This run uses the IHP SG13G2 PDK with a modified .lib file. The gates' delay, capacitance and power values were changed, so the results differ from those of the original IHP SG13G2. The other PDK files (.lef, .gds, wire RC) are unchanged.

[config.mk]
export PLATFORM = ihp-sg13g2
export DESIGN_NAME = mem_access_unit
export DESIGN_NICKNAME = d
export VERILOG_FILES = /design/src/rtl/mem_access_unit.sv
export SDC_FILE = /design/constraint.sdc
export NUM_CORES = 1
export LEC_CHECK = 0
export ABC_AREA = 1
export ABC_CLOCK_PERIOD_IN_PS = 1650
export BUFFER_PORTS_ARGS = -buffer_cell sg13g2_buf_2
export CAP_MARGIN = 40
export CORE_MARGIN = 30
export CORE_UTILIZATION = 52
export CTS_CLUSTER_SIZE = 5
export DETAILED_ROUTE_END_ITERATION = 16
export LIB_FILES = /design/modified/sg13g2_stdcell_typ_1p20V_25C.lib
export MAX_ROUTING_LAYER = Metal4
export PLACE_DENSITY_LB_ADDON = 0.15
export SLEW_MARGIN = 40
export SYNTH_ARGS = -nofsm -noshare
export SYNTH_HDL_FRONTEND = slang
export SYNTH_SLANG_ARGS = --single-unit
[constraint.sdc]
create_clock -name clk -period 1.65 [get_ports clk]
set_clock_uncertainty 0.1 [all_clocks]
set_input_delay 0.165 -clock clk [delete_from_list [all_inputs] [get_ports clk]]
set_output_delay 0.165 -clock clk [all_outputs]
set_load 0.01 [all_outputs]
[src/rtl/mem_access_unit.sv]
// MEM-stage load/store unit: splits each access into BUS_BYTES-wide ready/valid beats and extends load data.
// Define MEM_MISALIGN_TRAP_EN to trap misaligned half/word accesses instead of issuing them byte-addressed.
module mem_access_unit #(
  parameter int ADDR_W    = 32,
  parameter int BUS_BYTES = 1
) (
  input  logic                   clk,
  input  logic                   rst,
  input  logic                   req_valid,
  input  logic                   op_load,
  input  logic [1:0]             op_size,
  input  logic                   op_unsigned,
  input  logic [ADDR_W-1:0]      addr,
  input  logic [31:0]            wdata,
  output logic                   stall_o,
  output logic                   done_o,
  output logic [31:0]            rdata_o,
  output logic                   misalign_o,
  output logic                   mc_req,
  output logic                   mc_we,
  output logic [ADDR_W-1:0]      mc_addr,
  output logic [8*BUS_BYTES-1:0] mc_wdata,
  output logic [BUS_BYTES-1:0]   mc_wstrb,
  input  logic                   mc_ready,
  input  logic                   mc_rvalid,
  input  logic [8*BUS_BYTES-1:0] mc_rdata
);

  localparam int unsigned BB = BUS_BYTES;

`ifdef MEM_MISALIGN_TRAP_EN
  localparam bit TRAP_EN = 1'b1;
`else
  localparam bit TRAP_EN = 1'b0;
`endif

  typedef enum logic [1:0] {IDLE, REQ, WAIT, DONE} state_t;

  state_t                 state;
  logic                   load_l;
  logic                   uns_l;
  logic [1:0]             size_l;
  logic [ADDR_W-1:0]      addr_l;
  logic [31:0]            wdata_l;
  logic [2:0]             beat;
  logic [31:0]            asm_q;
  logic                   flushed;

  logic                   nxt_ld;
  logic [1:0]             nxt_size;
  logic [ADDR_W-1:0]      nxt_base;
  logic [31:0]            nxt_wd;
  logic [2:0]             nxt_k;
  logic [ADDR_W-1:0]      nxt_addr;
  logic [8*BUS_BYTES-1:0] nxt_wdata;
  logic [BUS_BYTES-1:0]   nxt_strb;
  logic [31:0]            asm_next;
  logic                   is_last;
  logic                   trap;

  function automatic int unsigned nbytes(input logic [1:0] size);
    case (size)
      2'd0:    return 1;
      2'd1:    return 2;
      default: return 4;
    endcase
  endfunction

  function automatic logic [2:0] last_beat(input logic [1:0] size);
    return 3'((nbytes(size) + BB - 1) / BB - 1);
  endfunction

  function automatic logic [BUS_BYTES-1:0] lane_en(input logic [1:0] size, input logic [2:0] k);
    logic [BUS_BYTES-1:0] en;
    en = '0;
    for (int unsigned j = 0; j < BB; j++)
      en[j] = (32'(k) * BB + j) < nbytes(size);
    return en;
  endfunction

  function automatic logic [8*BUS_BYTES-1:0] lane_data(input logic [31:0] wd, input logic [1:0] size,
                                                      input logic [2:0] k);
    logic [8*BUS_BYTES-1:0] d;
    int unsigned            b;
    d = '0;
    for (int unsigned j = 0; j < BB; j++) begin
      b = 32'(k) * BB + j;
      if (b < nbytes(size)) d[8*j +: 8] = wd[8*b[1:0] +: 8];
    end
    return d;
  endfunction

  function automatic logic [31:0] extend(input logic [31:0] v, input logic [1:0] size, input logic uns);
    case (size)
      2'd0:    return {{24{~uns & v[7]}}, v[7:0]};
      2'd1:    return {{16{~uns & v[15]}}, v[15:0]};
      default: return v;
    endcase
  endfunction

  // Beat 0 is built from the live op inputs in IDLE; later beats come from the latched op.
  always_comb begin
    if (state == IDLE) begin
      nxt_ld   = op_load;
      nxt_size = op_size;
      nxt_base = addr;
      nxt_wd   = wdata;
      nxt_k    = '0;
    end else begin
      nxt_ld   = load_l;
      nxt_size = size_l;
      nxt_base = addr_l;
      nxt_wd   = wdata_l;
      nxt_k    = beat + 3'd1;
    end
    nxt_addr  = nxt_base + ADDR_W'(32'(nxt_k) * BB);
    nxt_strb  = lane_en(nxt_size, nxt_k);
    nxt_wdata = nxt_ld ? '0 : lane_data(nxt_wd, nxt_size, nxt_k);
  end

  always_comb begin
    asm_next = asm_q;
    for (int unsigned j = 0; j < BB; j++) begin
      int unsigned b;
      b = 32'(beat) * BB + j;
      if (b < nbytes(size_l)) asm_next[8*b[1:0] +: 8] = mc_rdata[8*j +: 8];
    end
  end

  assign is_last = (beat == last_beat(size_l));
  assign trap    = TRAP_EN && ((op_size == 2'd1 && addr[0]) || (op_size[1] && addr[1:0] != 2'b00));
  assign stall_o = ~rst & req_valid & (state != DONE);

  always_ff @(posedge clk) begin
    if (rst) begin
      state      <= IDLE;
      load_l     <= 1'b0;
      uns_l      <= 1'b0;
      size_l     <= '0;
      addr_l     <= '0;
      wdata_l    <= '0;
      beat       <= '0;
      asm_q      <= '0;
      flushed    <= 1'b0;
      mc_req     <= 1'b0;
      mc_we      <= 1'b0;
      mc_addr    <= '0;
      mc_wdata   <= '0;
      mc_wstrb   <= '0;
      done_o     <= 1'b0;
      rdata_o    <= '0;
      misalign_o <= 1'b0;
    end else begin
      case (state)
        IDLE: begin
          done_o     <= 1'b0;
          misalign_o <= 1'b0;
          if (req_valid) begin
            load_l  <= op_load;
            uns_l   <= op_unsigned;
            size_l  <= op_size;
            addr_l  <= addr;
            wdata_l <= wdata;
            beat    <= '0;
            asm_q   <= '0;
            rdata_o <= '0;
            flushed <= 1'b0;
            if (trap) begin
              state      <= DONE;
              done_o     <= 1'b1;
              misalign_o <= 1'b1;
            end else begin
              state    <= REQ;
              mc_req   <= 1'b1;
              mc_we    <= ~nxt_ld;
              mc_addr  <= nxt_addr;
              mc_wdata <= nxt_wdata;
              mc_wstrb <= nxt_strb;
            end
          end
        end
        REQ: begin
          if (mc_ready) begin
            // An accepted read must still be waited out even if the op was flushed this cycle.
            if (load_l) begin
              state   <= WAIT;
              mc_req  <= 1'b0;
              flushed <= ~req_valid;
            end else if (!req_valid) begin
              state  <= IDLE;
              mc_req <= 1'b0;
            end else if (is_last) begin
              state  <= DONE;
              mc_req <= 1'b0;
              done_o <= 1'b1;
            end else begin
              beat     <= beat + 3'd1;
              mc_addr  <= nxt_addr;
              mc_wdata <= nxt_wdata;
              mc_wstrb <= nxt_strb;
            end
          end else if (!req_valid) begin
            state  <= IDLE;
            mc_req <= 1'b0;
          end
        end
        WAIT: begin
          if (!req_valid) flushed <= 1'b1;
          if (mc_rvalid) begin
            asm_q <= asm_next;
            if (flushed || !req_valid) begin
              state <= IDLE;
            end else if (is_last) begin
              state   <= DONE;
              done_o  <= 1'b1;
              rdata_o <= extend(asm_next, size_l, uns_l);
            end else begin
              state    <= REQ;
              beat     <= beat + 3'd1;
              mc_req   <= 1'b1;
              mc_we    <= 1'b0;
              mc_addr  <= nxt_addr;
              mc_wdata <= nxt_wdata;
              mc_wstrb <= nxt_strb;
            end
          end
        end
        DONE: begin
          done_o     <= 1'b0;
          misalign_o <= 1'b0;
          state      <= IDLE;
        end
        default: state <= IDLE;
      endcase
    end
  end

endmodule
[ihp-sg13g2_excerpts/config.mk]
# Some lines of ihp-sg13g2/config.mk
# A value set with ?= is a default, which the design's own settings replace.
export DONT_USE_CELLS += \
sg13g2_lgcp_1 \
sg13g2_sighold \
sg13g2_slgcp_1 \
sg13g2_dfrbp_2
export IO_PLACER_V ?= Metal2
export IO_PLACER_H ?= Metal3
export CORE_MARGIN ?= 17.5
export PLACE_DENSITY ?= 0.65
export MIN_ROUTING_LAYER    ?= Metal2
export MAX_ROUTING_LAYER    ?= Metal5
[ihp-sg13g2_excerpts/tech.lef]
# Some lines of ihp-sg13g2/lef/sg13g2_tech.lef
LAYER Metal1
  TYPE ROUTING ;
  DIRECTION HORIZONTAL ;
  PITCH 0.42 ;
  WIDTH 0.16 ;
END Metal1
LAYER Metal2
  TYPE ROUTING ;
  DIRECTION VERTICAL ;
  PITCH 0.48 ;
  WIDTH 0.20 ;
END Metal2
LAYER Metal3
  TYPE ROUTING ;
  DIRECTION HORIZONTAL ;
  PITCH 0.42 ;
  WIDTH 0.20 ;
END Metal3
LAYER Metal4
  TYPE ROUTING ;
  DIRECTION VERTICAL ;
  PITCH 0.48 ;
  WIDTH 0.20 ;
END Metal4
LAYER Metal5
  TYPE ROUTING ;
  DIRECTION HORIZONTAL ;
  PITCH 0.42 ;
  WIDTH 0.20 ;
END Metal5
# Some lines of ihp-sg13g2/lef/sg13g2_stdcell.lef
SITE CoreSite
  CLASS CORE ;
  SIZE 0.48 BY 3.78 ;
END CoreSite
[ihp-sg13g2_excerpts/setRC.tcl]
# Some lines of ihp-sg13g2/setRC.tcl
# kohm/um and pF/um, for estimates until the routed wires are extracted.
set_layer_rc -layer Metal2 -resistance 2.53519E-03 -capacitance 1.69121E-04
set_layer_rc -layer Metal3 -resistance 1.54329E-03 -capacitance 1.82832E-04
set_layer_rc -layer Metal4 -resistance 6.31424E-04 -capacitance 1.66454E-04
set_layer_rc -layer Metal5 -resistance 6.84051E-04 -capacitance 8.57431E-05
set_wire_rc -signal -resistance 2.07259E-03 -capacitance 1.73072E-04
set_wire_rc -clock -resistance 2.48603E-03 -capacitance 1.44812E-04
[ihp-sg13g2_excerpts/modified/cells.lib]
/* modified .lib: these are not the original PDK's values */
/* Excerpt of the modified library that the flow read. It holds, for a selection of cell families,
   the type with the most instances after synthesis (run 1). It also covers part of the worst setup
   path after synthesis (run 1). Some of that path's arcs have their delay table, with only the
   index points near the path's slews and loads. The other tables are samples, cut to their first
   index points. Everything else is left out. */
/* /design/modified/sg13g2_stdcell_typ_1p20V_25C.lib (modified) */
library (sg13g2_stdcell_typ_1p20V_25C) {
  delay_model : table_lookup;
  capacitive_load_unit (1,pf);
  leakage_power_unit : "1pW";
  time_unit : "1ns";
  voltage_unit : "1V";
  nom_voltage : 1.2;
  power_lut_template (POWER_7x7ds1) {
    variable_1 : input_transition_time;
    variable_2 : total_output_net_capacitance;
  }
  lu_table_template (TIMING_DELAY_7x7ds1) {
    variable_1 : input_net_transition;
    variable_2 : total_output_net_capacitance;
  }
  power_lut_template (passive_POWER_7x1ds1) {
    variable_1 : input_transition_time;
  }
  cell (sg13g2_a21oi_1) {
    area : 9.072;
    cell_leakage_power : 74.41;
    pin (Y) {
      direction : "output";
      function : "!((A1*A2)+B1)";
      timing () {
        related_pin : "A1";
        timing_sense : negative_unate;
        timing_type : combinational;
        cell_rise (TIMING_DELAY_7x7ds1) {
          index_1 ("0.0186, 0.0966, 0.174");
          index_2 ("0.001, 0.0234, 0.039");
          values ( \
            "0.0534776, 0.203721, 0.306359", \
            "0.0828185, 0.240725, 0.343846", \
            "0.0988797, 0.271835, 0.376268" \
          );
        }
      }
      internal_power () {
        related_pin : "B1";
        rise_power (POWER_7x7ds1) {
          index_1 ("0.0186, 0.0966");
          index_2 ("0.001, 0.0234");
          values ( \
            "0.00187406, 0.00224798", \
            "0.00182439, 0.00204001" \
          );
        }
      }
    }
    pin (A1) {
      direction : "input";
      capacitance : 0.00250155;
      rise_capacitance : 0.00247831;
      fall_capacitance : 0.00252479;
    }
    pin (A2) {
      direction : "input";
      capacitance : 0.00253108;
      rise_capacitance : 0.00256953;
      fall_capacitance : 0.00249262;
    }
    pin (B1) {
      direction : "input";
      capacitance : 0.00238898;
      rise_capacitance : 0.0024475;
      fall_capacitance : 0.00233047;
    }
  }
  cell (sg13g2_and2_1) {
    area : 9.072;
    cell_leakage_power : 72.9333;
    pin (X) {
      direction : "output";
      function : "(A*B)";
      timing () {
        related_pin : "A";
        timing_sense : positive_unate;
        timing_type : combinational;
        cell_rise (TIMING_DELAY_7x7ds1) {
          index_1 ("0.0186, 0.0966, 0.174");
          index_2 ("0.001, 0.0234");
          values ( \
            "0.08022, 0.163449", \
            "0.11917, 0.203576", \
            "0.144729, 0.230136" \
          );
        }
      }
    }
    pin (A) {
      direction : "input";
      capacitance : 0.00226288;
      rise_capacitance : 0.00226449;
      fall_capacitance : 0.00226126;
    }
    pin (B) {
      direction : "input";
      capacitance : 0.00225715;
      rise_capacitance : 0.00230465;
      fall_capacitance : 0.00220964;
    }
  }
  cell (sg13g2_buf_1) {
    area : 7.2576;
    cell_leakage_power : 67.2934;
    pin (X) {
      direction : "output";
      function : "A";
    }
    pin (A) {
      direction : "input";
      capacitance : 0.00196915;
      rise_capacitance : 0.00199468;
      fall_capacitance : 0.00194362;
    }
  }
  cell (sg13g2_buf_8) {
    area : 23.5872;
    pin (X) {
      direction : "output";
      function : "A";
      timing () {
        related_pin : "A";
        timing_sense : positive_unate;
        timing_type : combinational;
        cell_rise (TIMING_DELAY_7x7ds1) {
          index_1 ("0.0186, 0.0966, 0.174");
          index_2 ("0.001, 0.1872");
          values ( \
            "0.0536356, 0.123563", \
            "0.0899314, 0.160987", \
            "0.113545, 0.186486" \
          );
        }
      }
    }
    pin (A) {
      direction : "input";
      capacitance : 0.00745223;
      rise_capacitance : 0.0075767;
      fall_capacitance : 0.00732777;
    }
  }
  cell (sg13g2_dfrbpq_1) {
    area : 48.9888;
    cell_leakage_power : 387.992;
    pin (Q) {
      direction : "output";
      function : "IQ";
      timing () {
        related_pin : "CLK";
        timing_sense : non_unate;
        timing_type : rising_edge;
        cell_rise (TIMING_DELAY_7x7ds1) {
          index_1 ("0.0186, 0.0966");
          index_2 ("0.001, 0.0234");
          values ( \
            "0.198516, 0.281376", \
            "0.246231, 0.329822" \
          );
        }
      }
    }
    pin (CLK) {
      direction : "input";
      capacitance : 0.00232653;
      rise_capacitance : 0.00249425;
      fall_capacitance : 0.00213085;
      internal_power () {
        rise_power (passive_POWER_7x1ds1) {
          index_1 ("0.0186, 0.0966");
          values ( \
            "0.0118201, 0.0114067" \
          );
        }
      }
    }
    pin (D) {
      direction : "input";
      capacitance : 0.00119248;
      rise_capacitance : 0.00118401;
      fall_capacitance : 0.00120096;
    }
    pin (RESET_B) {
      direction : "input";
      capacitance : 0.00427279;
      rise_capacitance : 0.00428114;
      fall_capacitance : 0.00426584;
    }
    ff (IQ,IQN) {
      clear : "RESET_B'";
      clocked_on : "CLK";
      next_state : "D";
    }
  }
  cell (sg13g2_inv_1) {
    area : 5.4432;
    cell_leakage_power : 44.7323;
    pin (Y) {
      direction : "output";
      function : "!(A)";
      timing () {
        related_pin : "A";
        timing_sense : negative_unate;
        timing_type : combinational;
        cell_fall (TIMING_DELAY_7x7ds1) {
          index_1 ("0.0186, 0.0966");
          index_2 ("0.001, 0.0234, 0.039");
          values ( \
            "0.0165036, 0.059883, 0.0884846", \
            "0.0329379, 0.0978155, 0.12905" \
          );
        }
      }
    }
    pin (A) {
      direction : "input";
      capacitance : 0.00223661;
      rise_capacitance : 0.00227698;
      fall_capacitance : 0.00219625;
    }
  }
  cell (sg13g2_mux2_1) {
    area : 18.144;
    cell_leakage_power : 93.6088;
    pin (X) {
      direction : "output";
      function : "(!S*A0)+(S*A1)";
      timing () {
        related_pin : "A0";
        timing_sense : positive_unate;
        timing_type : combinational;
        cell_rise (TIMING_DELAY_7x7ds1) {
          index_1 ("0.0186, 0.0966");
          index_2 ("0.001, 0.0234, 0.039");
          values ( \
            "0.0575442, 0.108982, 0.141314", \
            "0.0834113, 0.135091, 0.167494" \
          );
        }
      }
    }
    pin (A0) {
      direction : "input";
      capacitance : 0.00189077;
      rise_capacitance : 0.00191965;
      fall_capacitance : 0.00186189;
    }
    pin (A1) {
      direction : "input";
      capacitance : 0.00196153;
      rise_capacitance : 0.00199029;
      fall_capacitance : 0.00193278;
    }
    pin (S) {
      direction : "input";
      capacitance : 0.00343421;
      rise_capacitance : 0.00346568;
      fall_capacitance : 0.00340274;
    }
  }
  cell (sg13g2_nand2_1) {
    area : 7.2576;
    cell_leakage_power : 30.8733;
    pin (Y) {
      direction : "output";
      function : "!(A*B)";
      timing () {
        related_pin : "A";
        timing_sense : negative_unate;
        timing_type : combinational;
        cell_rise (TIMING_DELAY_7x7ds1) {
          index_1 ("0.0186, 0.0966");
          index_2 ("0.001, 0.0234");
          values ( \
            "0.0295334, 0.112918", \
            "0.0568173, 0.168367" \
          );
        }
      }
    }
    pin (A) {
      direction : "input";
      capacitance : 0.00259734;
      rise_capacitance : 0.00263488;
      fall_capacitance : 0.0025598;
    }
    pin (B) {
      direction : "input";
      capacitance : 0.00268031;
      rise_capacitance : 0.00278643;
      fall_capacitance : 0.00257418;
    }
  }
  cell (sg13g2_nor2_1) {
    area : 7.2576;
    cell_leakage_power : 33.1694;
    pin (Y) {
      direction : "output";
      function : "!(A+B)";
      internal_power () {
        related_pin : "B";
        rise_power (POWER_7x7ds1) {
          index_1 ("0.0186, 0.0966, 0.174");
          index_2 ("0.001, 0.0234, 0.039");
          values ( \
            "0.00169615, 0.0020134, 0.00201531", \
            "0.00163281, 0.00182107, 0.00184804", \
            "0.00174982, 0.00180427, 0.00181873" \
          );
        }
      }
    }
    pin (A) {
      direction : "input";
      capacitance : 0.0022501;
      rise_capacitance : 0.00222901;
      fall_capacitance : 0.00227119;
    }
    pin (B) {
      direction : "input";
      capacitance : 0.0021601;
      rise_capacitance : 0.00221465;
      fall_capacitance : 0.00210555;
    }
  }
  cell (sg13g2_nor4_2) {
    area : 21.7728;
    pin (Y) {
      direction : "output";
      function : "!(A+B+C+D)";
      timing () {
        related_pin : "D";
        timing_sense : negative_unate;
        timing_type : combinational;
        cell_rise (TIMING_DELAY_7x7ds1) {
          index_1 ("0.0186, 0.0966");
          index_2 ("0.001, 0.0468");
          values ( \
            "0.0454541, 0.248137", \
            "0.0631722, 0.266838" \
          );
        }
      }
    }
    pin (A) {
      direction : "input";
      capacitance : 0.00426157;
      rise_capacitance : 0.00421234;
      fall_capacitance : 0.0043108;
    }
    pin (B) {
      direction : "input";
      capacitance : 0.0042307;
      rise_capacitance : 0.00421786;
      fall_capacitance : 0.00424353;
    }
    pin (C) {
      direction : "input";
      capacitance : 0.00419732;
      rise_capacitance : 0.00421811;
      fall_capacitance : 0.00417654;
    }
    pin (D) {
      direction : "input";
      capacitance : 0.00409514;
      rise_capacitance : 0.00423182;
      fall_capacitance : 0.00395845;
    }
  }
  cell (sg13g2_o21ai_1) {
    area : 9.072;
    cell_leakage_power : 68.3856;
    pin (Y) {
      direction : "output";
      function : "!((A1+A2)*B1)";
      timing () {
        related_pin : "A1";
        timing_sense : negative_unate;
        timing_type : combinational;
        cell_rise (TIMING_DELAY_7x7ds1) {
          index_1 ("0.0186, 0.0966, 0.174");
          index_2 ("0.001, 0.0234, 0.039");
          values ( \
            "0.0828835, 0.277297, 0.41042", \
            "0.118232, 0.31748, 0.450953", \
            "0.141216, 0.351869, 0.485831" \
          );
        }
      }
    }
    pin (A1) {
      direction : "input";
      capacitance : 0.00286582;
      rise_capacitance : 0.00294455;
      fall_capacitance : 0.00278708;
    }
    pin (A2) {
      direction : "input";
      capacitance : 0.00283951;
      rise_capacitance : 0.00299841;
      fall_capacitance : 0.00268061;
    }
    pin (B1) {
      direction : "input";
      capacitance : 0.00272819;
      rise_capacitance : 0.00280468;
      fall_capacitance : 0.00265169;
    }
  }
  cell (sg13g2_tiehi) {
    area : 7.2576;
    cell_leakage_power : 20.9038;
    pin (L_HI) {
      direction : "output";
      function : "1";
    }
  }
  cell (sg13g2_xnor2_1) {
    area : 14.5152;
    cell_leakage_power : 93.4882;
    pin (Y) {
      direction : "output";
      function : "!(A^B)";
      timing () {
        related_pin : "A";
        timing_sense : non_unate;
        timing_type : combinational;
        cell_rise (TIMING_DELAY_7x7ds1) {
          index_1 ("0.0186, 0.0966");
          index_2 ("0.001, 0.0234, 0.039");
          values ( \
            "0.0565719, 0.193872, 0.287401", \
            "0.0852153, 0.227326, 0.321234" \
          );
        }
      }
    }
    pin (A) {
      direction : "input";
      capacitance : 0.00539692;
      rise_capacitance : 0.00542878;
      fall_capacitance : 0.00536506;
    }
    pin (B) {
      direction : "input";
      capacitance : 0.00488478;
      rise_capacitance : 0.00490523;
      fall_capacitance : 0.00486433;
    }
  }
}
The following results are with the modified .lib, not the original.
## Word-level counts from Yosys, hierarchy flattened

Index checks and enable logic that the tools add are counted.

- Add/subtract/negate cells: 6
- Magnitude comparators: 2
- Equality and inequality tests: 19
- Shifts and indexed selects: 3
- Muxes and demuxes: 88
- Bitwise operators: 8
- Reductions and logical operators: 17

Operator list:

| kind | number |
|---|---|
| $mux 32 | 15 |
| $pmux 32 s2 | 3 |
| $pmux 32 s3 | 1 |
| $mux 8 | 9 |
| $lt 3x32->1 | 2 |
| $neg 5->34 | 1 |
| $shift 8x34->32 const A | 1 |
| $shiftx 8x34->32 | 1 |
| $add 32x3->32 | 1 |
| $bwmux 32 | 1 |
| $shiftx 32x6->8 | 1 |
| $mux 1 | 31 |
| $mux 3 | 8 |
| $pmux 8 s3 | 1 |
| $ne 2x2->1 const B | 11 |
| $mux 2 | 10 |
| $reduce_and 5->1 | 4 |
| $reduce_and 7->1 | 2 |
| $pmux 1 s3 | 4 |
| $pmux 3 s2 | 2 |
| $pmux 3 s3 | 1 |
| $pmux 2 s4 | 1 |
| $add 3x1->3 const B | 2 |
| $eq 2x1->1 const B | 3 |
| other kinds (17) | 27 |

- Register bits after elaboration: 182
- Input bits: 81
- Output and inout port bits: 78

## Depth between registers and ports, before layout

Gate-level depths: netlist (run 1).

- Depth in word-level cells: 12
- Mapped depth: 28
- Mapped depth without buffers: 28

## Worst setup path after synthesis (run 1)

OpenSTA, ideal clock, no wires.

- Path kind: flip-flop to flip-flop
- Start point: reg state[1]
- End point: reg mc_addr[29]
- Arrival time: 1.530 ns
- Data required time: 1.407 ns
- Setup slack: -0.123 ns
- Stages on the path, launching flop included: 28
- Path buffers: 1
- Cells stage by stage: dfrbpq_1 -> buf_8 -> nor2_2 -> inv_1 -> nor2b_2 -> inv_4 -> nor2_2 -> inv_1 -> nor2b_1 -> nor2b_2 -> nor2b_2 -> nor4_2 -> inv_2 -> nor4_2 -> inv_2 -> nor4_2 -> inv_2 -> nor4_2 -> inv_2 -> nor4_2 -> inv_2 -> nor3_2 -> inv_4 -> nor3_1 -> nor2b_1 -> nor2_1 -> nor2b_2 -> inv_1

- Word-level cells in the longest chain between the ends: 8
- Elaborated cells on any way between the ends: 22

RTL lines:

| item | RTL line | text |
|---|---|---|
| from (decl) | 39 | `state_t state;` |
| from (signal assigned) | 136 | `state <= IDLE;` |
| from (signal assigned) | 169 | `state <= DONE;` |
| from (signal assigned) | 173 | `state <= REQ;` |
| $logic_not 2->1 | 103, 154 |  |
| $mux 32 / $mux 3 (equally long branches) | 103 | `if (state == IDLE) begin` |
| $add 32x3->32 | 116 | `nxt_addr = nxt_base + ADDR_W'(32'(nxt_k) * BB);` |
| $mux 32 | 192, 213 |  |
| $mux 32 | 189 | `end else if (!req_valid) begin` |
| $mux 32 | 185 | `if (load_l) begin` |
| $mux 32 | 183 | `if (mc_ready) begin` |
| $pmux 32 s3 | 154 | `case (state)` |
| to (signal assigned) | 176 | `mc_addr <= nxt_addr;` |
| to (signal assigned) | 198 | `mc_addr <= nxt_addr;` |
| to (signal assigned) | 222 | `mc_addr <= nxt_addr;` |
| to (decl) | 21 | `output logic [ADDR_W-1:0] mc_addr,` |

Several ways; a longest one is shown, not always the timed one. The select of a mux whose other input is x is not followed.
A chain may end at the register's enable or synchronous reset.

## Worst setup path after layout (run 1)

- Start point: reg beat[0]
- End point: reg mc_addr[22]

- Word-level cells in the longest chain between the ends: 8
- Elaborated cells on any way between the ends: 12

RTL lines:

| item | RTL line | text |
|---|---|---|
| from (decl) | 45 | `logic [2:0] beat;` |
| from (signal assigned) | 197 | `beat <= beat + 3'd1;` |
| from (signal assigned) | 219 | `beat <= beat + 3'd1;` |
| $add 3x1->3 | 114 | `nxt_k = beat + 3'd1;` |
| $mux 3 | 103 |  |
| $add 32x3->32 | 116 |  |
| $mux 32 | 192, 213 |  |
| $mux 32 | 189 |  |
| $mux 32 | 185 |  |
| $mux 32 | 183 |  |
| $pmux 32 s3 (*) | 154 |  |

Mark *: on every way between the ends. The rest lies on a longest branch, timed or not. The select of a mux whose other input is x is not followed.

## Use of the excerpt's cells after synthesis (run 1)

Cells by type:

| cell | number | area (um^2) |
|---|---|---|
| nor2_1 | 392 | 2845.0 |
| dfrbpq_1 | 182 | 8916.0 |
| inv_1 | 95 | 517.1 |
| a21oi_1 | 66 | 598.8 |
| buf_1 | 64 | 464.5 |
| mux2_1 | 7 | 127.0 |
| nor4_2 | 5 | 108.9 |
| o21ai_1 | 3 | 27.2 |
| nand2_1 | 3 | 21.8 |
| buf_8 | 2 | 47.2 |
| xnor2_1 | 1 | 14.5 |
| and2_1 | 1 | 9.1 |
| tiehi | 1 | 7.3 |
| other types (15) | 396 | 3843.8 |
| all cells | 1218 | 17547.9 |

## Cell delays on the worst setup path before layout (run 1)

OpenSTA, ideal clock, no wires.

- Path kind: flip-flop to flip-flop
- Launch clock arrival: 0.0000 ns

Arcs:

| cell | timing arc | transitions | slew at the input (ns) | output load (pF) | arc delay (ns) | output arrival (ns) |
|---|---|---|---|---|---|---|
| dfrbpq_1 | CLK->Q | rise->rise | 0.0000 | 0.0076 | 0.2114 | 0.2114 |
| buf_8 | A->X | rise->rise | 0.0538 | 0.0157 | 0.0756 | 0.2870 |
| nor2_2 | A->Y | rise->fall | 0.0222 | 0.0148 | 0.0307 | 0.3177 |
| inv_1 | A->Y | fall->rise | 0.0248 | 0.0042 | 0.0263 | 0.3439 |
| nor2b_2 | B_N->Y | rise->rise | 0.0221 | 0.0131 | 0.0848 | 0.4287 |
| inv_4 | A->Y | rise->fall | 0.0527 | 0.0176 | 0.0295 | 0.4582 |
| nor2_2 | B->Y | fall->rise | 0.0210 | 0.0087 | 0.0404 | 0.4986 |
| inv_1 | A->Y | rise->fall | 0.0394 | 0.0042 | 0.0279 | 0.5265 |
| nor2b_1 | B_N->Y | fall->fall | 0.0195 | 0.0041 | 0.0487 | 0.5752 |
| nor2b_2 | A->Y | fall->rise | 0.0203 | 0.0065 | 0.0347 | 0.6099 |
| nor2b_2 | A->Y | rise->fall | 0.0336 | 0.0104 | 0.0266 | 0.6365 |
| nor4_2 | D->Y | fall->rise | 0.0247 | 0.0089 | 0.0819 | 0.7184 |
| [4 not listed] | -- | -- | -- | -- | -- | -- |
| inv_2 | A->Y | rise->fall | 0.1017 | 0.0082 | 0.0399 | 0.9993 |
| nor4_2 | D->Y | fall->rise | 0.0272 | 0.0090 | 0.0826 | 1.0819 |
| inv_2 | A->Y | rise->fall | 0.1019 | 0.0061 | 0.0367 | 1.1186 |
| nor4_2 | D->Y | fall->rise | 0.0247 | 0.0089 | 0.0819 | 1.2005 |
| inv_2 | A->Y | rise->fall | 0.1017 | 0.0123 | 0.0463 | 1.2468 |
| nor3_2 | C->Y | fall->rise | 0.0323 | 0.0160 | 0.0867 | 1.3335 |
| inv_4 | A->Y | rise->fall | 0.1016 | 0.0183 | 0.0405 | 1.3740 |
| nor3_1 | C->Y | fall->rise | 0.0281 | 0.0022 | 0.0503 | 1.4244 |
| nor2b_1 | A->Y | rise->fall | 0.0521 | 0.0023 | 0.0252 | 1.4496 |
| nor2_1 | A->Y | fall->rise | 0.0165 | 0.0043 | 0.0443 | 1.4938 |
| nor2b_2 | A->Y | rise->fall | 0.0391 | 0.0022 | 0.0195 | 1.5134 |
| inv_1 | A->Y | fall->rise | 0.0156 | 0.0012 | 0.0169 | 1.5303 |

- Arrival time: 1.5303 ns
- Data required time: 1.4070 ns
- Setup slack: -0.1232 ns

The following results are with the modified .lib, not the original.
==> results of run 1 <==
==> critical path, delay by kind of cell, from the launching register on <==
kind,cells,cell delay [ps]
AOI/OAI and AO/OA,1,120
buffers and inverters,10,440
DFF,1,260
and+or+nand+nor,14,800
==> synthesized netlist by cell type, types with 2 or more instances <==
cell type	instances
sg13g2_nor2_2	5
sg13g2_a21oi_1	66
sg13g2_o21ai_1	3
sg13g2_buf_2	10
sg13g2_nor3_2	4
sg13g2_a22oi_1	25
sg13g2_nor4_1	3
sg13g2_nor2b_1	87
sg13g2_nor2_1	392
sg13g2_a21o_1	20
sg13g2_nor4_2	5
sg13g2_inv_1	95
sg13g2_dfrbpq_1	182
sg13g2_nor2b_2	4
sg13g2_inv_2	7
sg13g2_nand2_1	3
sg13g2_buf_4	2
sg13g2_inv_4	2
sg13g2_buf_1	64
sg13g2_buf_8	2
sg13g2_mux2_1	7
sg13g2_a221oi_1	13
sg13g2_nor3_1	212
==> per-stage QoR <==
step / TNS (ps) / worst slack [ps] / instances / area, um2
after floorplan: -725.3 / -121.7 / 1399 / 18920
after global placement: -2275 / -173.4 / 1673 / 21100
after detailed placement: -4713 / -245.3 / 1673 / 21100
after CTS: -2732 / -211.3 / 1835 / 24330
after global routing: -6951 / -419.3 / 1837 / 24680
final: -2876 / -223.2 / 1837 / 24680
==> cell families (layout without fill, tap and decap cells) <==
logic type	count (synthesis)	in the layout	share of synthesized area, %
buffers and inverters	182	620	6.959
muxes	7	7	0.7238
other	2	183	0.08272
xor gates and xnor gates	1	1	0.08272
and+or+nand+nor	716	716	33.62
DFF	182	182	50.81
AOI/OAI and AO/OA	128	128	7.718
==> worst min path at each step <==
stage                         start          to  slack, ps  cells past startpoint
after floorplan            addr[10]  addr_l[10]        160                      2
after global placement    addr_l[8]   addr_l[8]        210                      2
after detailed placement  addr_l[3]   addr_l[3]        210                      2
after CTS                 mc_rvalid    state[0]          9                      5
after global routing      mc_rvalid    state[0]         30                      5
final                     mc_rvalid    state[0]         50                      5
==> where the power goes <==
| part | internal [mW] | switching, mW | total (mW) |
|---|---|---|---|
| Sequential | 8.28 | 0.379 | 8.65 |
| Clock | 2.06 | 1.28 | 3.34 |
| Combinational | 1.90 | 2.96 | 4.86 |
==> state kept, by name (all words and copies together) (netlist names) <==
name,flops
addr_l,32
asm_q,32
mc_addr,32
rdata_o,32
wdata_l,32
mc_wdata,8
beat,3
size_l,2
state,2
done_o,1
flushed,1
load_l,1
mc_req,1
mc_we,1
mc_wstrb,1
uns_l,1
==> per-layer routing <==
layer / part of all wire (%) / track usage (%) / vias to the layer above / wire length [um]
Metal5: 0 / - / - / 0
Metal4: 4.4 / 0.5529 / 0 / 1892
Metal3: 42 / 13.90 / 284 / 17720
Metal2: 54 / 24.37 / 4342 / 22910
Metal1: - / - / 5153 / -
==> final cells by class <==
type	count	area share, %
tie cells	183	5.381
clock buffers	59	6.461
repair buffers	457	18.23
multi-input cells	852	31.28
inverters	104	2.514
flip-flops and latches	182	36.14
==> timing repair <==
| action | in CTS | in global routing |
|---|---|---|
| endpoints found under the hold margin | 98 | 0 |
| pin swaps | 5 | 14 |
| gates resized for setup | 42 | 69 |
| setup buffers | 26 | 16 |
| hold buffers | 77 | 0 |
| endpoints found under the setup margin | 53 | 89 |
==> impl_results.html, run 1 <==
<table>
<tr><th>Metric</th><th>Value</th></tr>
<tr><th colspan="2">Synth</th></tr>
<tr><td>Synth Cell Area</td><td>17,550 um2</td></tr>
<tr><td>Post-synthesis cell type with the largest combined area</td><td>sg13g2_dfrbpq_1</td></tr>
<tr><td>Cells after Synth</td><td>1,218</td></tr>
<tr><td>Netlist cell types</td><td>28</td></tr>
<tr><td>Most used flip-flop cell after synthesis</td><td>sg13g2_dfrbpq_1</td></tr>
<tr><td>Yosys top cell area share</td><td>50.81%</td></tr>
<tr><td>Flip-flop and latch count after synthesis</td><td>182</td></tr>
<tr><td>Largest cells by area after synthesis</td><td>sg13g2_dfrbpq_1 51%, sg13g2_nor2_1 16%, sg13g2_nor3_1 11%</td></tr>
<tr><td>Mean Syn Cell Area</td><td>14.41 um2</td></tr>
<tr><td>Total of warnings raised by yosys</td><td>1</td></tr>
<tr><td>Sequential fraction of the synthesis area</td><td>50.81%</td></tr>
<tr><th colspan="2">Layout</th></tr>
<tr><td>Most frequent cells in the layout</td><td>371 x sg13g2_nor2_1, 191 x sg13g2_nor3_1, 189 x sg13g2_buf_2, 189 x sg13g2_buf_1, 182 x sg13g2_tiehi</td></tr>
<tr><td>Commonest non-fill, non-tap cell in the layout</td><td>sg13g2_nor2_1</td></tr>
<tr><td>Growth of design area from synthesis to finish</td><td>40.65%</td></tr>
<tr><td>Layout net count</td><td>1,910</td></tr>
<tr><td>Number of antenna cells inserted</td><td>0</td></tr>
<tr><td>Count of fill cells added during filler insertion</td><td>1,537</td></tr>
<tr><td>Total area of multi-input combinational cells</td><td>7720 um2</td></tr>
<tr><td>Sequential Area</td><td>8920 um2</td></tr>
<tr><td>Utilization after layout</td><td>74.19%</td></tr>
<tr><td>Layout cell share with drive strength beyond 1</td><td>19.05%</td></tr>
<tr><th colspan="2">Clock network</th></tr>
<tr><td>Maximum number of buffers from clock root to sink</td><td>3</td></tr>
<tr><td>CTS tree</td><td>built</td></tr>
<tr><td>Insertion delay to the later sink of the worst-skew pair</td><td>330 ps</td></tr>
<tr><td>Clock Root Buffer</td><td>sg13g2_buf_8</td></tr>
<tr><td>Clock sink total</td><td>182</td></tr>
<tr><td>Num CTS Buffers</td><td>49</td></tr>
<tr><td>Depth of the CTS H-tree</td><td>5</td></tr>
<tr><td>CTS clk-pin slew, worst paths</td><td>20 ps</td></tr>
<tr><th colspan="2">Drt</th></tr>
<tr><td>1st-pass router iterations</td><td>4</td></tr>
<tr><td>Number of nets with antenna violations after routing</td><td>0</td></tr>
<tr><td>Post-DR vias/cell</td><td>5.323</td></tr>
<tr><td>Total wire length</td><td>42,520 um</td></tr>
<tr><td>Via Count</td><td>9,779</td></tr>
<tr><td>DRC violation count after routing</td><td>0</td></tr>
<tr><td>Routed len/inst</td><td>23.15 um</td></tr>
<tr><td>Number of violations reported at the end of detailed-routing iteration 0</td><td>616</td></tr>
<tr><th colspan="2">Die</th></tr>
<tr><td>Starting density of the core</td><td>52.75%</td></tr>
<tr><td>Area of the core</td><td>33,270 um2</td></tr>
<tr><td>Chip height</td><td>243.7 um</td></tr>
<tr><td>I/O Pins</td><td>159</td></tr>
<tr><td>DIE AREA</td><td>59,390 um2</td></tr>
<tr><td>Number of well taps</td><td>0</td></tr>
<tr><td>Number of placement rows</td><td>48</td></tr>
<tr><td>Floorplan die width</td><td>243.7 um</td></tr>
<tr><th colspan="2">Critical path</th></tr>
<tr><td>Worst setup EP type</td><td>register</td></tr>
<tr><td>Capture point of the critical path</td><td>mc_addr[22]</td></tr>
<tr><td>Worst EP arrival</td><td>1960 ps</td></tr>
<tr><td>Kind of start point of the critical path</td><td>register</td></tr>
<tr><td>Most frequent cell on the critical path</td><td>sg13g2_inv_2</td></tr>
<tr><td>Data required time at the worst endpoint</td><td>1730 ps</td></tr>
<tr><td>Terminus of the critical flop-to-flop path</td><td>mc_addr[22]</td></tr>
<tr><td>Largest stage delay on the critical path</td><td>260 ps</td></tr>
<tr><td>Startpoint of the most critical setup path</td><td>beat[0]</td></tr>
<tr><td>Worst-case register-to-register setup slack</td><td>-220 ps</td></tr>
<tr><td>Register-to-Register Path Depth</td><td>25</td></tr>
<tr><td>Slowest cell on crit path</td><td>sg13g2_dfrbpq_2</td></tr>
<tr><td>Launch instance of the worst register-to-register path</td><td>beat[0]</td></tr>
<tr><td>Critical-path maximum fanout</td><td>4</td></tr>
<tr><td>Critical path class</td><td>register to register</td></tr>
<tr><th colspan="2">STA</th></tr>
<tr><td>Number of max-fanout violations in the final report</td><td>1</td></tr>
<tr><td>Final hold vios</td><td>0</td></tr>
<tr><td>Highest Clock Rate</td><td>533.9 MHz</td></tr>
<tr><td>RSZ-0062 raised after global routing</td><td>yes</td></tr>
<tr><td>Transition time at the pin with the least slew margin</td><td>272.7 ps</td></tr>
<tr><td>Crit path time final</td><td>1873 ps</td></tr>
<tr><td>Number of setup violations in the final report</td><td>17</td></tr>
<tr><td>Final setup margin</td><td>-223.2 ps</td></tr>
<tr><td>Hold slack final</td><td>53.12 ps</td></tr>
<tr><td>Final worst-path cycle share</td><td>113.5%</td></tr>
<tr><td>Worst slew margin relative to its limit</td><td>89.12%</td></tr>
<tr><td>Number of pins exceeding their max-slew limit in the final report</td><td>0</td></tr>
<tr><th colspan="2">Power and ir drop</th></tr>
<tr><td>Max rail drop VDD</td><td>0.01079 V</td></tr>
<tr><td>Leak Pwr</td><td>332.1 nW</td></tr>
<tr><td>Power density over cell area</td><td>682.8 nW/um2</td></tr>
<tr><td>Total power</td><td>16.85 mW</td></tr>
<tr><th colspan="2">Run</th></tr>
<tr><td>Max-cap violation count</td><td>0</td></tr>
<tr><th colspan="2">GRT</th></tr>
<tr><td>Via count of the first global-routing pass</td><td>10.04k</td></tr>
<tr><td>Pin count of the biggest net entering global routing</td><td>17</td></tr>
<tr><td>Total global routing overflow</td><td>0</td></tr>
<tr><td>Global Route Usage Sum</td><td>13.02%</td></tr>
<tr><td>Number of antenna violations at the first check in global routing</td><td>0</td></tr>
<tr><td>Global-route wire length before repair</td><td>65,630 um</td></tr>
<tr><th colspan="2">Hold path</th></tr>
<tr><td>Type of the worst min-delay path</td><td>primary input to register</td></tr>
<tr><th colspan="2">Outcome</th></tr>
<tr><td>Failing checks</td><td>fanout limit, setup timing</td></tr>
<tr><td>Run status</td><td>finished with violations</td></tr>
<tr><th colspan="2">Placement</th></tr>
<tr><td>GP Congestion</td><td>0.6570</td></tr>
<tr><td>Half-perimeter wire length after detailed placement</td><td>32,230 um</td></tr>
<tr><td># port buffers</td><td>157</td></tr>
</table>
Note: power is estimated with default switching activity, not from simulation.
==> run 2, diff against run 1 <==
--- a/config.mk
+++ b/config.mk
@@ -9,9 +9,7 @@
 export ABC_CLOCK_PERIOD_IN_PS = 1650
 export BUFFER_PORTS_ARGS = -buffer_cell sg13g2_buf_2
 export CAP_MARGIN = 40
-export CORE_MARGIN = 30
 export CORE_UTILIZATION = 52
-export CTS_CLUSTER_SIZE = 5
 export DETAILED_ROUTE_END_ITERATION = 16
 export LIB_FILES = /design/modified/sg13g2_stdcell_typ_1p20V_25C.lib
 export MAX_ROUTING_LAYER = Metal4
The following results are with the modified .lib, not the original.
==> run 2 against run 1 <==
The flow still finishes with violations (fanout limit, setup timing). Clock power barely moved. Count of clock-buffer cells in the layout is the same. Setup slack got worse by 92 ps. Hold slack improved by 3.4 ps. Largest cell class unchanged. Largest power group unchanged. Critical path type unchanged.
==> impl_results.html, run 2 (same netlist as run 1, synthesis figures left out) <==
<table>
<tr><th>Metric</th><th>Value</th></tr>
<tr><th colspan="2">GRT</th></tr>
<tr><td>Global-route wire length before repair</td><td>62,860 um (was 65,630 um)</td></tr>
<tr><td>Pin count of the biggest net entering global routing</td><td>17 (unchanged)</td></tr>
<tr><td>Global Route Usage Sum</td><td>15.34% (was 13.02%)</td></tr>
<tr><td>Total global routing overflow</td><td>0 (unchanged)</td></tr>
<tr><td>Number of antenna violations at the first check in global routing</td><td>0 (unchanged)</td></tr>
<tr><td>Via count of the first global-routing pass</td><td>9,890 (was 10.04k)</td></tr>
<tr><th colspan="2">Placement</th></tr>
<tr><td>Placed Cells</td><td>1,661 (was 1,673)</td></tr>
<tr><td>Half-perimeter wire length after detailed placement</td><td>29,790 um (was 32,230 um)</td></tr>
<tr><td>Placement Setup Slack</td><td>-292.5 ps (was -245.3 ps)</td></tr>
<tr><td>GP Congestion</td><td>0.6573 (was 0.6570)</td></tr>
<tr><td>Placed cell areas</td><td>21,010 um2 (was 21,100 um2)</td></tr>
<tr><td># port buffers</td><td>157 (unchanged)</td></tr>
<tr><th colspan="2">Critical path</th></tr>
<tr><td>Worst setup EP type</td><td>register (unchanged)</td></tr>
<tr><td>Kind of start point of the critical path</td><td>register (unchanged)</td></tr>
<tr><td>Largest stage delay on the critical path</td><td>230 ps (was 260 ps)</td></tr>
<tr><td>Data required time at the worst endpoint</td><td>1740 ps (was 1730 ps)</td></tr>
<tr><td>Cell class contributing the biggest share of worst-path delay</td><td>simple AND/OR/NAND/NOR gates (unchanged)</td></tr>
<tr><td>Most frequent cell on the critical path</td><td>sg13g2_inv_2 (unchanged)</td></tr>
<tr><td>Worst EP arrival</td><td>2060 ps (was 1960 ps)</td></tr>
<tr><td>Critical path class</td><td>register to register (unchanged)</td></tr>
<tr><td>Sum of buffers and inverters on the critical path</td><td>10 (unchanged)</td></tr>
<tr><td>Critical-path maximum fanout</td><td>7 (was 4)</td></tr>
<tr><td>Slowest cell on crit path</td><td>sg13g2_dfrbpq_2 (unchanged)</td></tr>
<tr><th colspan="2">Clock network</th></tr>
<tr><td>CTS clk-pin slew, worst paths</td><td>30 ps (was 20 ps)</td></tr>
<tr><td>Num CTS Buffers</td><td>49 (unchanged)</td></tr>
<tr><td>CTS tree</td><td>built (unchanged)</td></tr>
<tr><td>Insertion delay to the later sink of the worst-skew pair</td><td>340 ps (was 330 ps)</td></tr>
<tr><td>Depth of the CTS H-tree</td><td>5 (unchanged)</td></tr>
<tr><td>Clock sink total</td><td>182 (unchanged)</td></tr>
<tr><td>Clock Root Buffer</td><td>sg13g2_buf_8 (unchanged)</td></tr>
<tr><td>Maximum number of buffers from clock root to sink</td><td>3 (unchanged)</td></tr>
<tr><th colspan="2">Die</th></tr>
<tr><td>Area of the core</td><td>33,270 um2 (unchanged)</td></tr>
<tr><td>DIE AREA</td><td>47,830 um2 (was 59,390 um2)</td></tr>
<tr><td>Floorplan die width</td><td>218.7 um (was 243.7 um)</td></tr>
<tr><td>Number of well taps</td><td>0 (unchanged)</td></tr>
<tr><td>Chip height</td><td>218.7 um (was 243.7 um)</td></tr>
<tr><td>I/O Pins</td><td>159 (unchanged)</td></tr>
<tr><td>Number of placement rows</td><td>48 (unchanged)</td></tr>
<tr><td>Starting density of the core</td><td>52.75% (unchanged)</td></tr>
<tr><th colspan="2">Drt</th></tr>
<tr><td>Total wire length</td><td>40,390 um (was 42,520 um)</td></tr>
<tr><td>Via Count</td><td>9,919 (was 9,779)</td></tr>
<tr><td>Post-DR vias/cell</td><td>5.423 (was 5.323)</td></tr>
<tr><td>Number of nets with antenna violations after routing</td><td>0 (unchanged)</td></tr>
<tr><td>DRC violation count after routing</td><td>0 (unchanged)</td></tr>
<tr><td>Number of violations reported at the end of detailed-routing iteration 0</td><td>594 (was 616)</td></tr>
<tr><td>Routed len/inst</td><td>22.08 um (was 23.15 um)</td></tr>
<tr><td>1st-pass router iterations</td><td>5 (was 4)</td></tr>
<tr><th colspan="2">STA</th></tr>
<tr><td>Highest Clock Rate</td><td>508.9 MHz (was 533.9 MHz)</td></tr>
<tr><td>Crit path time final</td><td>1965 ps (was 1873 ps)</td></tr>
<tr><td>Hold slack final</td><td>56.49 ps (was 53.12 ps)</td></tr>
<tr><td>Final worst-path cycle share</td><td>119.1% (was 113.5%)</td></tr>
<tr><td>Number of max-fanout violations in the final report</td><td>1 (unchanged)</td></tr>
<tr><td>Worst slew margin relative to its limit</td><td>89.58% (was 89.12%)</td></tr>
<tr><td>Number of pins exceeding their max-slew limit in the final report</td><td>0 (unchanged)</td></tr>
<tr><td>Final hold vios</td><td>0 (unchanged)</td></tr>
<tr><td>Final setup margin</td><td>-315.1 ps (was -223.2 ps)</td></tr>
<tr><td>Transition time at the pin with the least slew margin</td><td>261.2 ps (was 272.7 ps)</td></tr>
<tr><td>RSZ-0062 raised after global routing</td><td>yes (unchanged)</td></tr>
<tr><td>Number of setup violations in the final report</td><td>19 (was 17)</td></tr>
<tr><th colspan="2">Power and ir drop</th></tr>
<tr><td>Net load switching power</td><td>4.521 mW (was 4.614 mW)</td></tr>
<tr><td>Max rail drop VDD</td><td>0.01589 V (was 0.01079 V)</td></tr>
<tr><td>Sequential Power Share</td><td>51.9% (was 51.4%)</td></tr>
<tr><td>Switching part of the total</td><td>27.08% (was 27.38%)</td></tr>
<tr><td>Clock network fraction of design power</td><td>19.9% (was 19.8%)</td></tr>
<tr><td>Internal Dissipation</td><td>12.17 mW (was 12.24 mW)</td></tr>
<tr><td>Leak Pwr</td><td>336.6 nW (was 332.1 nW)</td></tr>
<tr><td>Power density over cell area</td><td>679.1 nW/um2 (was 682.8 nW/um2)</td></tr>
<tr><td>Combinational Power Share</td><td>28.2% (was 28.8%)</td></tr>
<tr><th colspan="2">Layout</th></tr>
<tr><td>Design area</td><td>24,580 um2 (was 24,680 um2)</td></tr>
<tr><td>Sequential Area</td><td>8923 um2 (was 8920 um2)</td></tr>
<tr><td>Count of fill cells added during filler insertion</td><td>1,500 (was 1,537)</td></tr>
<tr><td>Layout net count</td><td>1,902 (was 1,910)</td></tr>
<tr><td>Layout cell share with drive strength beyond 1</td><td>19.14% (was 19.05%)</td></tr>
<tr><td>Most frequent cells in the layout</td><td>369 x sg13g2_nor2_1, 193 x sg13g2_nor3_1, 192 x sg13g2_buf_2 (was 371 x sg13g2_nor2_1, 191 x sg13g2_nor3_1, 189 x sg13g2_buf_2, 189 x sg13g2_buf_1, 182 x sg13g2_tiehi)</td></tr>
<tr><td>Number of antenna cells inserted</td><td>0 (unchanged)</td></tr>
<tr><td>Finished Layout Cells</td><td>1,829 (was 1,837)</td></tr>
<tr><td>Growth of design area from synthesis to finish</td><td>40.07% (was 40.65%)</td></tr>
<tr><td>Total area of multi-input combinational cells</td><td>7706 um2 (was 7720 um2)</td></tr>
<tr><td>Utilization after layout</td><td>73.89% (was 74.19%)</td></tr>
<tr><td>Commonest non-fill, non-tap cell in the layout</td><td>sg13g2_nor2_1 (unchanged)</td></tr>
<tr><th colspan="2">Hold path</th></tr>
<tr><td>Type of the worst min-delay path</td><td>primary input to register (unchanged)</td></tr>
<tr><th colspan="2">Outcome</th></tr>
<tr><td>Failing checks</td><td>fanout limit, setup timing (unchanged)</td></tr>
<tr><td>Run status</td><td>finished with violations (unchanged)</td></tr>
<tr><th colspan="2">Run</th></tr>
<tr><td>Max-cap violation count</td><td>0 (unchanged)</td></tr>
</table>
## run 2: cell types whose count changed in the layout (fill, tap and decap cells not counted), sizes merged
cell | previous run | this run
buf | 439 | 429
dlygate4sd3 | 77 | 79
## run 2: final timing paths
path                                  from           to  slack, ps  depth (start not counted)
worst min register to register  addr_l[13]   addr_l[13]        220                          2
worst min-delay path              mc_ready     state[1]         60                          5
worst max-delay path              state[0]  mc_addr[31]       -320                         26
worst max register to register    state[0]  mc_addr[31]       -320                         26
## run 2: power by group through the flow
stage	clock, mW	combinational, mW	sequential, mW
3_5_place_dp	0	4.26	8.70
3_3_place_gp	0	4.16	8.68
6_report	3.33	4.71	8.66
5_1_grt	3.54	5.35	8.76
2_1_floorplan	0	2.56	8.71
4_1_cts	3.36	4.48	8.66
## run 2: timing repair
| item | in CTS | in global routing |
|---|---|---|
| gates resized for setup | 46 | 66 |
| setup endpoints to repair | 36 | 90 |
| hold buffers | 79 | 0 |
| setup buffers | 41 | 11 |
| hold endpoints to repair | 100 | 0 |
| cloned | 0 | 0 |
| pin swaps | 4 | 10 |
## run 2: tightest hold or removal path, cell delays in order
cell             delay [ps]
sg13g2_buf_2             70
sg13g2_o21ai_1           40
sg13g2_inv_1             30
sg13g2_a221oi_1         110
sg13g2_nor3_1            30
## run 2: metrics by stage
stage | setup TNS [ps] | power, mW
after global routing | -7200 | 17.65
after floorplan | -725.3 | 11.27
final | -4064 | 16.69
after detailed placement | -3569 | 12.96
after global placement | -1481 | 12.84
after CTS | -3257 | 16.50
## run 2: layout make-up
class                           instances  area share (%)
Clock buffer                           59           6.488
Tie cell                              183           5.403
Inverter                              104           2.502
Timing Repair Buffer                  449           17.96
Sequential cell                       182           36.30
Multi-Input combinational cell        852           31.35
## run 2: layer usage
layer / global-route usage [%] / wire length (um)
Metal3: 15.71 / 16060
Metal5: - / 0
Metal4: 0.8277 / 2592
Metal2: 29.37 / 21740
==> run 3, diff against run 2 <==
--- a/config.mk
+++ b/config.mk
@@ -9,11 +9,15 @@
 export ABC_CLOCK_PERIOD_IN_PS = 1650
 export BUFFER_PORTS_ARGS = -buffer_cell sg13g2_buf_2
 export CAP_MARGIN = 40
-export CORE_UTILIZATION = 52
+export CELL_PAD_IN_SITES_DETAIL_PLACEMENT = 1
+export CELL_PAD_IN_SITES_GLOBAL_PLACEMENT = 2
+export CORE_ASPECT_RATIO = 0.5
+export CORE_UTILIZATION = 33
 export DETAILED_ROUTE_END_ITERATION = 16
 export LIB_FILES = /design/modified/sg13g2_stdcell_typ_1p20V_25C.lib
 export MAX_ROUTING_LAYER = Metal4
 export PLACE_DENSITY_LB_ADDON = 0.15
+export SKIP_LAST_GASP = 1
 export SLEW_MARGIN = 40
 export SYNTH_ARGS = -nofsm -noshare
 export SYNTH_HDL_FRONTEND = slang
The following results are with the modified .lib, not the original.
==> run 3 against run 2 <==
The flow still finishes with violations (fanout limit, setup timing). Combinational power grew 4.7%. Total power is 9.0% higher. Sequential power barely moved. Cell count grew 0.22%. Utilization down 25 points. Clock power grew 38%. Count of clock-buffer cells in the layout stayed put. Fmax shrank 0.27%. Global-route usage shrank 3.8 points. Sequential cell count did not move. Via count fell by 4.4%. Non-clock buffer count is 4 higher. Critical path type unchanged.
==> impl_results.html, run 3 (same netlist as run 1, synthesis figures left out) <==
<table>
<tr><th>Metric</th><th>Value</th></tr>
<tr><th colspan="2">Outcome</th></tr>
<tr><td>Run status</td><td>finished with violations (unchanged)</td></tr>
<tr><td>Failing checks</td><td>fanout limit, setup timing (unchanged)</td></tr>
<tr><th colspan="2">Layout</th></tr>
<tr><td>Growth of design area from synthesis to finish</td><td>44.12% (was 40.07%)</td></tr>
<tr><td>Commonest non-fill, non-tap cell in the layout</td><td>sg13g2_nor2_1 (unchanged)</td></tr>
<tr><td>Count of fill cells added during filler insertion</td><td>3,647 (was 1,500)</td></tr>
<tr><td>Number of antenna cells inserted</td><td>0 (unchanged)</td></tr>
<tr><td>Layout net count</td><td>1,906 (was 1,902)</td></tr>
<tr><td>Most frequent cells in the layout</td><td>371 x sg13g2_nor2_1, 203 x sg13g2_buf_2, 195 x sg13g2_nor3_1 (was 369 x sg13g2_nor2_1, 193 x sg13g2_nor3_1, 192 x sg13g2_buf_2)</td></tr>
<tr><td>Utilization after layout</td><td>48.95% (was 73.89%)</td></tr>
<tr><td>Layout cell share with drive strength beyond 1</td><td>19.86% (was 19.14%)</td></tr>
<tr><th colspan="2">STA</th></tr>
<tr><td>Number of setup violations in the final report</td><td>18 (was 19)</td></tr>
<tr><td>Final worst-path cycle share</td><td>119.4% (was 119.1%)</td></tr>
<tr><td>Transition time at the pin with the least slew margin</td><td>196.8 ps (was 261.2 ps)</td></tr>
<tr><td>Highest Clock Rate</td><td>507.5 MHz (was 508.9 MHz)</td></tr>
<tr><td>Final setup margin</td><td>-320.5 ps (was -315.1 ps)</td></tr>
<tr><td>Crit path time final</td><td>1971 ps (was 1965 ps)</td></tr>
<tr><td>Final hold vios</td><td>0 (unchanged)</td></tr>
<tr><td>Number of max-fanout violations in the final report</td><td>1 (unchanged)</td></tr>
<tr><td>RSZ-0062 raised after global routing</td><td>yes (unchanged)</td></tr>
<tr><td>Hold slack final</td><td>17.50 ps (was 56.49 ps)</td></tr>
<tr><td>Worst slew margin relative to its limit</td><td>92.15% (was 89.58%)</td></tr>
<tr><td>Number of pins exceeding their max-slew limit in the final report</td><td>0 (unchanged)</td></tr>
<tr><th colspan="2">Placement</th></tr>
<tr><td>Placement Setup Slack</td><td>-307.8 ps (was -292.5 ps)</td></tr>
<tr><td>GP Congestion</td><td>0.6194 (was 0.6573)</td></tr>
<tr><td>Half-perimeter wire length after detailed placement</td><td>35,200 um (was 29,790 um)</td></tr>
<tr><td># port buffers</td><td>157 (unchanged)</td></tr>
<tr><th colspan="2">GRT</th></tr>
<tr><td>Number of antenna violations at the first check in global routing</td><td>0 (unchanged)</td></tr>
<tr><td>Total global routing overflow</td><td>0 (unchanged)</td></tr>
<tr><td>Global Route Usage Sum</td><td>11.55% (was 15.34%)</td></tr>
<tr><td>Global-route wire length before repair</td><td>71,190 um (was 62,860 um)</td></tr>
<tr><td>Via count of the first global-routing pass</td><td>10.49k (was 9,890)</td></tr>
<tr><td>Pin count of the biggest net entering global routing</td><td>17 (unchanged)</td></tr>
<tr><th colspan="2">Power and ir drop</th></tr>
<tr><td>Combinational Power Share</td><td>27.1% (was 28.2%)</td></tr>
<tr><td>Switching part of the total</td><td>26.97% (was 27.08%)</td></tr>
<tr><td>Clock network fraction of design power</td><td>25.3% (was 19.9%)</td></tr>
<tr><td>Max rail drop VDD</td><td>0.009117 V (was 0.01589 V)</td></tr>
<tr><td>Leak Pwr</td><td>674.2 nW (was 336.6 nW)</td></tr>
<tr><td>Internal Dissipation</td><td>13.29 mW (was 12.17 mW)</td></tr>
<tr><td>Sequential Power Share</td><td>47.6% (was 51.9%)</td></tr>
<tr><td>Power density over cell area</td><td>719.4 nW/um2 (was 679.1 nW/um2)</td></tr>
<tr><td>Net load switching power</td><td>4.908 mW (was 4.521 mW)</td></tr>
<tr><th colspan="2">Critical path</th></tr>
<tr><td>Largest stage delay on the critical path</td><td>220 ps (was 230 ps)</td></tr>
<tr><td>Kind of start point of the critical path</td><td>register (unchanged)</td></tr>
<tr><td>Critical-path maximum fanout</td><td>8 (was 7)</td></tr>
<tr><td>Critical path class</td><td>register to register (unchanged)</td></tr>
<tr><td>Launch instance of the worst register-to-register path</td><td>state[1] (was state[0])</td></tr>
<tr><td>Data required time at the worst endpoint</td><td>1680 ps (was 1740 ps)</td></tr>
<tr><td>Slowest cell on crit path</td><td>sg13g2_dfrbpq_1 (was sg13g2_dfrbpq_2)</td></tr>
<tr><td>Sum of buffers and inverters on the critical path</td><td>9 (was 10)</td></tr>
<tr><td>Startpoint of the most critical setup path</td><td>state[1] (was state[0])</td></tr>
<tr><td>Worst EP arrival</td><td>2000 ps (was 2060 ps)</td></tr>
<tr><td>Cell class contributing the biggest share of worst-path delay</td><td>simple AND/OR/NAND/NOR gates (unchanged)</td></tr>
<tr><td>Worst setup EP type</td><td>register (unchanged)</td></tr>
<tr><th colspan="2">Drt</th></tr>
<tr><td>DRC violation count after routing</td><td>0 (unchanged)</td></tr>
<tr><td>1st-pass router iterations</td><td>5 (unchanged)</td></tr>
<tr><td>Routed length on Metal2</td><td>26,250 um (was 21,740 um)</td></tr>
<tr><td>Total wire length</td><td>45,400 um (was 40,390 um)</td></tr>
<tr><td>Routed len/inst</td><td>24.77 um (was 22.08 um)</td></tr>
<tr><td>Metal4 wire len</td><td>603 um (was 2592 um)</td></tr>
<tr><td>Metal3 WL post-DR</td><td>18,540 um (was 16,060 um)</td></tr>
<tr><td>Number of nets with antenna violations after routing</td><td>0 (unchanged)</td></tr>
<tr><td>Via Count</td><td>9,482 (was 9,919)</td></tr>
<tr><td>Number of violations reported at the end of detailed-routing iteration 0</td><td>384 (was 594)</td></tr>
<tr><td>Post-DR vias/cell</td><td>5.173 (was 5.423)</td></tr>
<tr><th colspan="2">Hold path</th></tr>
<tr><td>Type of the worst min-delay path</td><td>primary input to register (unchanged)</td></tr>
<tr><td>Startpoint of the most critical hold path</td><td>op_size[0] (was mc_ready)</td></tr>
<tr><th colspan="2">Clock network</th></tr>
<tr><td>Clock sink total</td><td>182 (unchanged)</td></tr>
<tr><td>CTS tree</td><td>built (unchanged)</td></tr>
<tr><td>Num CTS Buffers</td><td>49 (unchanged)</td></tr>
<tr><td>Clock Root Buffer</td><td>sg13g2_buf_16 (was sg13g2_buf_8)</td></tr>
<tr><td>Depth of the CTS H-tree</td><td>5 (unchanged)</td></tr>
<tr><td>Maximum number of buffers from clock root to sink</td><td>3 (unchanged)</td></tr>
<tr><td>CTS clk-pin slew, worst paths</td><td>20 ps (was 30 ps)</td></tr>
<tr><td>Insertion delay to the later sink of the worst-skew pair</td><td>280 ps (was 340 ps)</td></tr>
<tr><th colspan="2">Die</th></tr>
<tr><td>Number of placement rows</td><td>42 (was 48)</td></tr>
<tr><td>I/O Pins</td><td>159 (unchanged)</td></tr>
<tr><td>Area of the core</td><td>51,670 um2 (was 33,270 um2)</td></tr>
<tr><td>DIE AREA</td><td>71,520 um2 (was 47,830 um2)</td></tr>
<tr><td>Chip height</td><td>198.1 um (was 218.7 um)</td></tr>
<tr><td>Starting density of the core</td><td>33.97% (was 52.75%)</td></tr>
<tr><td>Floorplan die width</td><td>361.1 um (was 218.7 um)</td></tr>
<tr><td>Number of well taps</td><td>0 (unchanged)</td></tr>
<tr><th colspan="2">Run</th></tr>
<tr><td>Max-cap violation count</td><td>0 (unchanged)</td></tr>
</table>
[run 3: cell types whose count changed in the layout (fill, tap and decap cells not counted), moves of 3 or more]
cell and delta:
sg13g2_buf_16 +33, sg13g2_buf_8 -29, sg13g2_dlygate4sd3_1 -14, sg13g2_buf_2 +11, sg13g2_nor2b_1 +4, sg13g2_nor2b_2 -4, sg13g2_a21oi_1 -3, sg13g2_a21oi_2 +3
sg13g2_buf_4 +3, sg13g2_inv_1 -3, sg13g2_inv_2 +3
[run 3: path summary, 6_finish.rpt]
check / end / slack [ps] / cells past startpoint
setup / recovery: mc_addr[29] / -320 / 25
hold / removal: size_l[0] / 20 / 3
setup reg to reg: mc_addr[29] / -320 / 25
hold reg to reg: addr_l[22] / 220 / 2
[run 3: routing by layer]
layer / track usage [%] / up-vias / share of wire, %
Metal5: - / - / 0
Metal4: 0.08447 / 0 / 1.3
Metal3: 12.74 / 112 / 41
Metal2: 21.47 / 4214 / 58
Metal1: - / 5156 / -
[run 3: layout make-up]
cell class	instances	area (um2)	share of cell area (%)
Clock buffer	59	2313	9.147
Tie cell	183	1328	5.251
Multi-Input combinational cell	852	7686	30.39
Inverter	104	620.5	2.454
Sequential cell	182	8920	35.27
Timing Repair Buffer	453	4424	17.49
[run 3: through the flow]
step | power (mW) | TNS, ps | instance area [um2] | std cells
2_1_floorplan | 11.27 | -725.3 | 18920 | 1399
3_3_place_gp | 13.07 | -3314 | 21190 | 1683
3_5_place_dp | 13.24 | -5729 | 21190 | 1683
4_1_cts | 18.10 | -5290 | 24930 | 1837
5_1_grt | 19.33 | -9816 | 25290 | 1833
6_report | 18.20 | -4611 | 25290 | 1833
[run 3: power by group through the flow]
stage / Combinational (mW) / Clock, mW / Sequential (mW)
after floorplan: 2.56 / 0 / 8.71
after global placement: 4.39 / 0 / 8.68
after detailed placement: 4.52 / 0 / 8.72
after CTS: 4.75 / 4.66 / 8.68
after global routing: 5.70 / 4.86 / 8.78
final: 4.93 / 4.60 / 8.67
[run 3: worst min-delay path, stage by stage]
cell and delay [ps]:
sg13g2_buf_2 70, sg13g2_nor2_1 70, sg13g2_nor3_1 30
[run 3: what timing repair did]
item | in CTS | in global routing
gates resized for setup | 35 | 87
setup endpoints to repair | 60 | 91
hold buffers | 65 | 0
pin swaps | 4 | 18
hold endpoints to repair | 65 | 0
setup buffers | 31 | 22
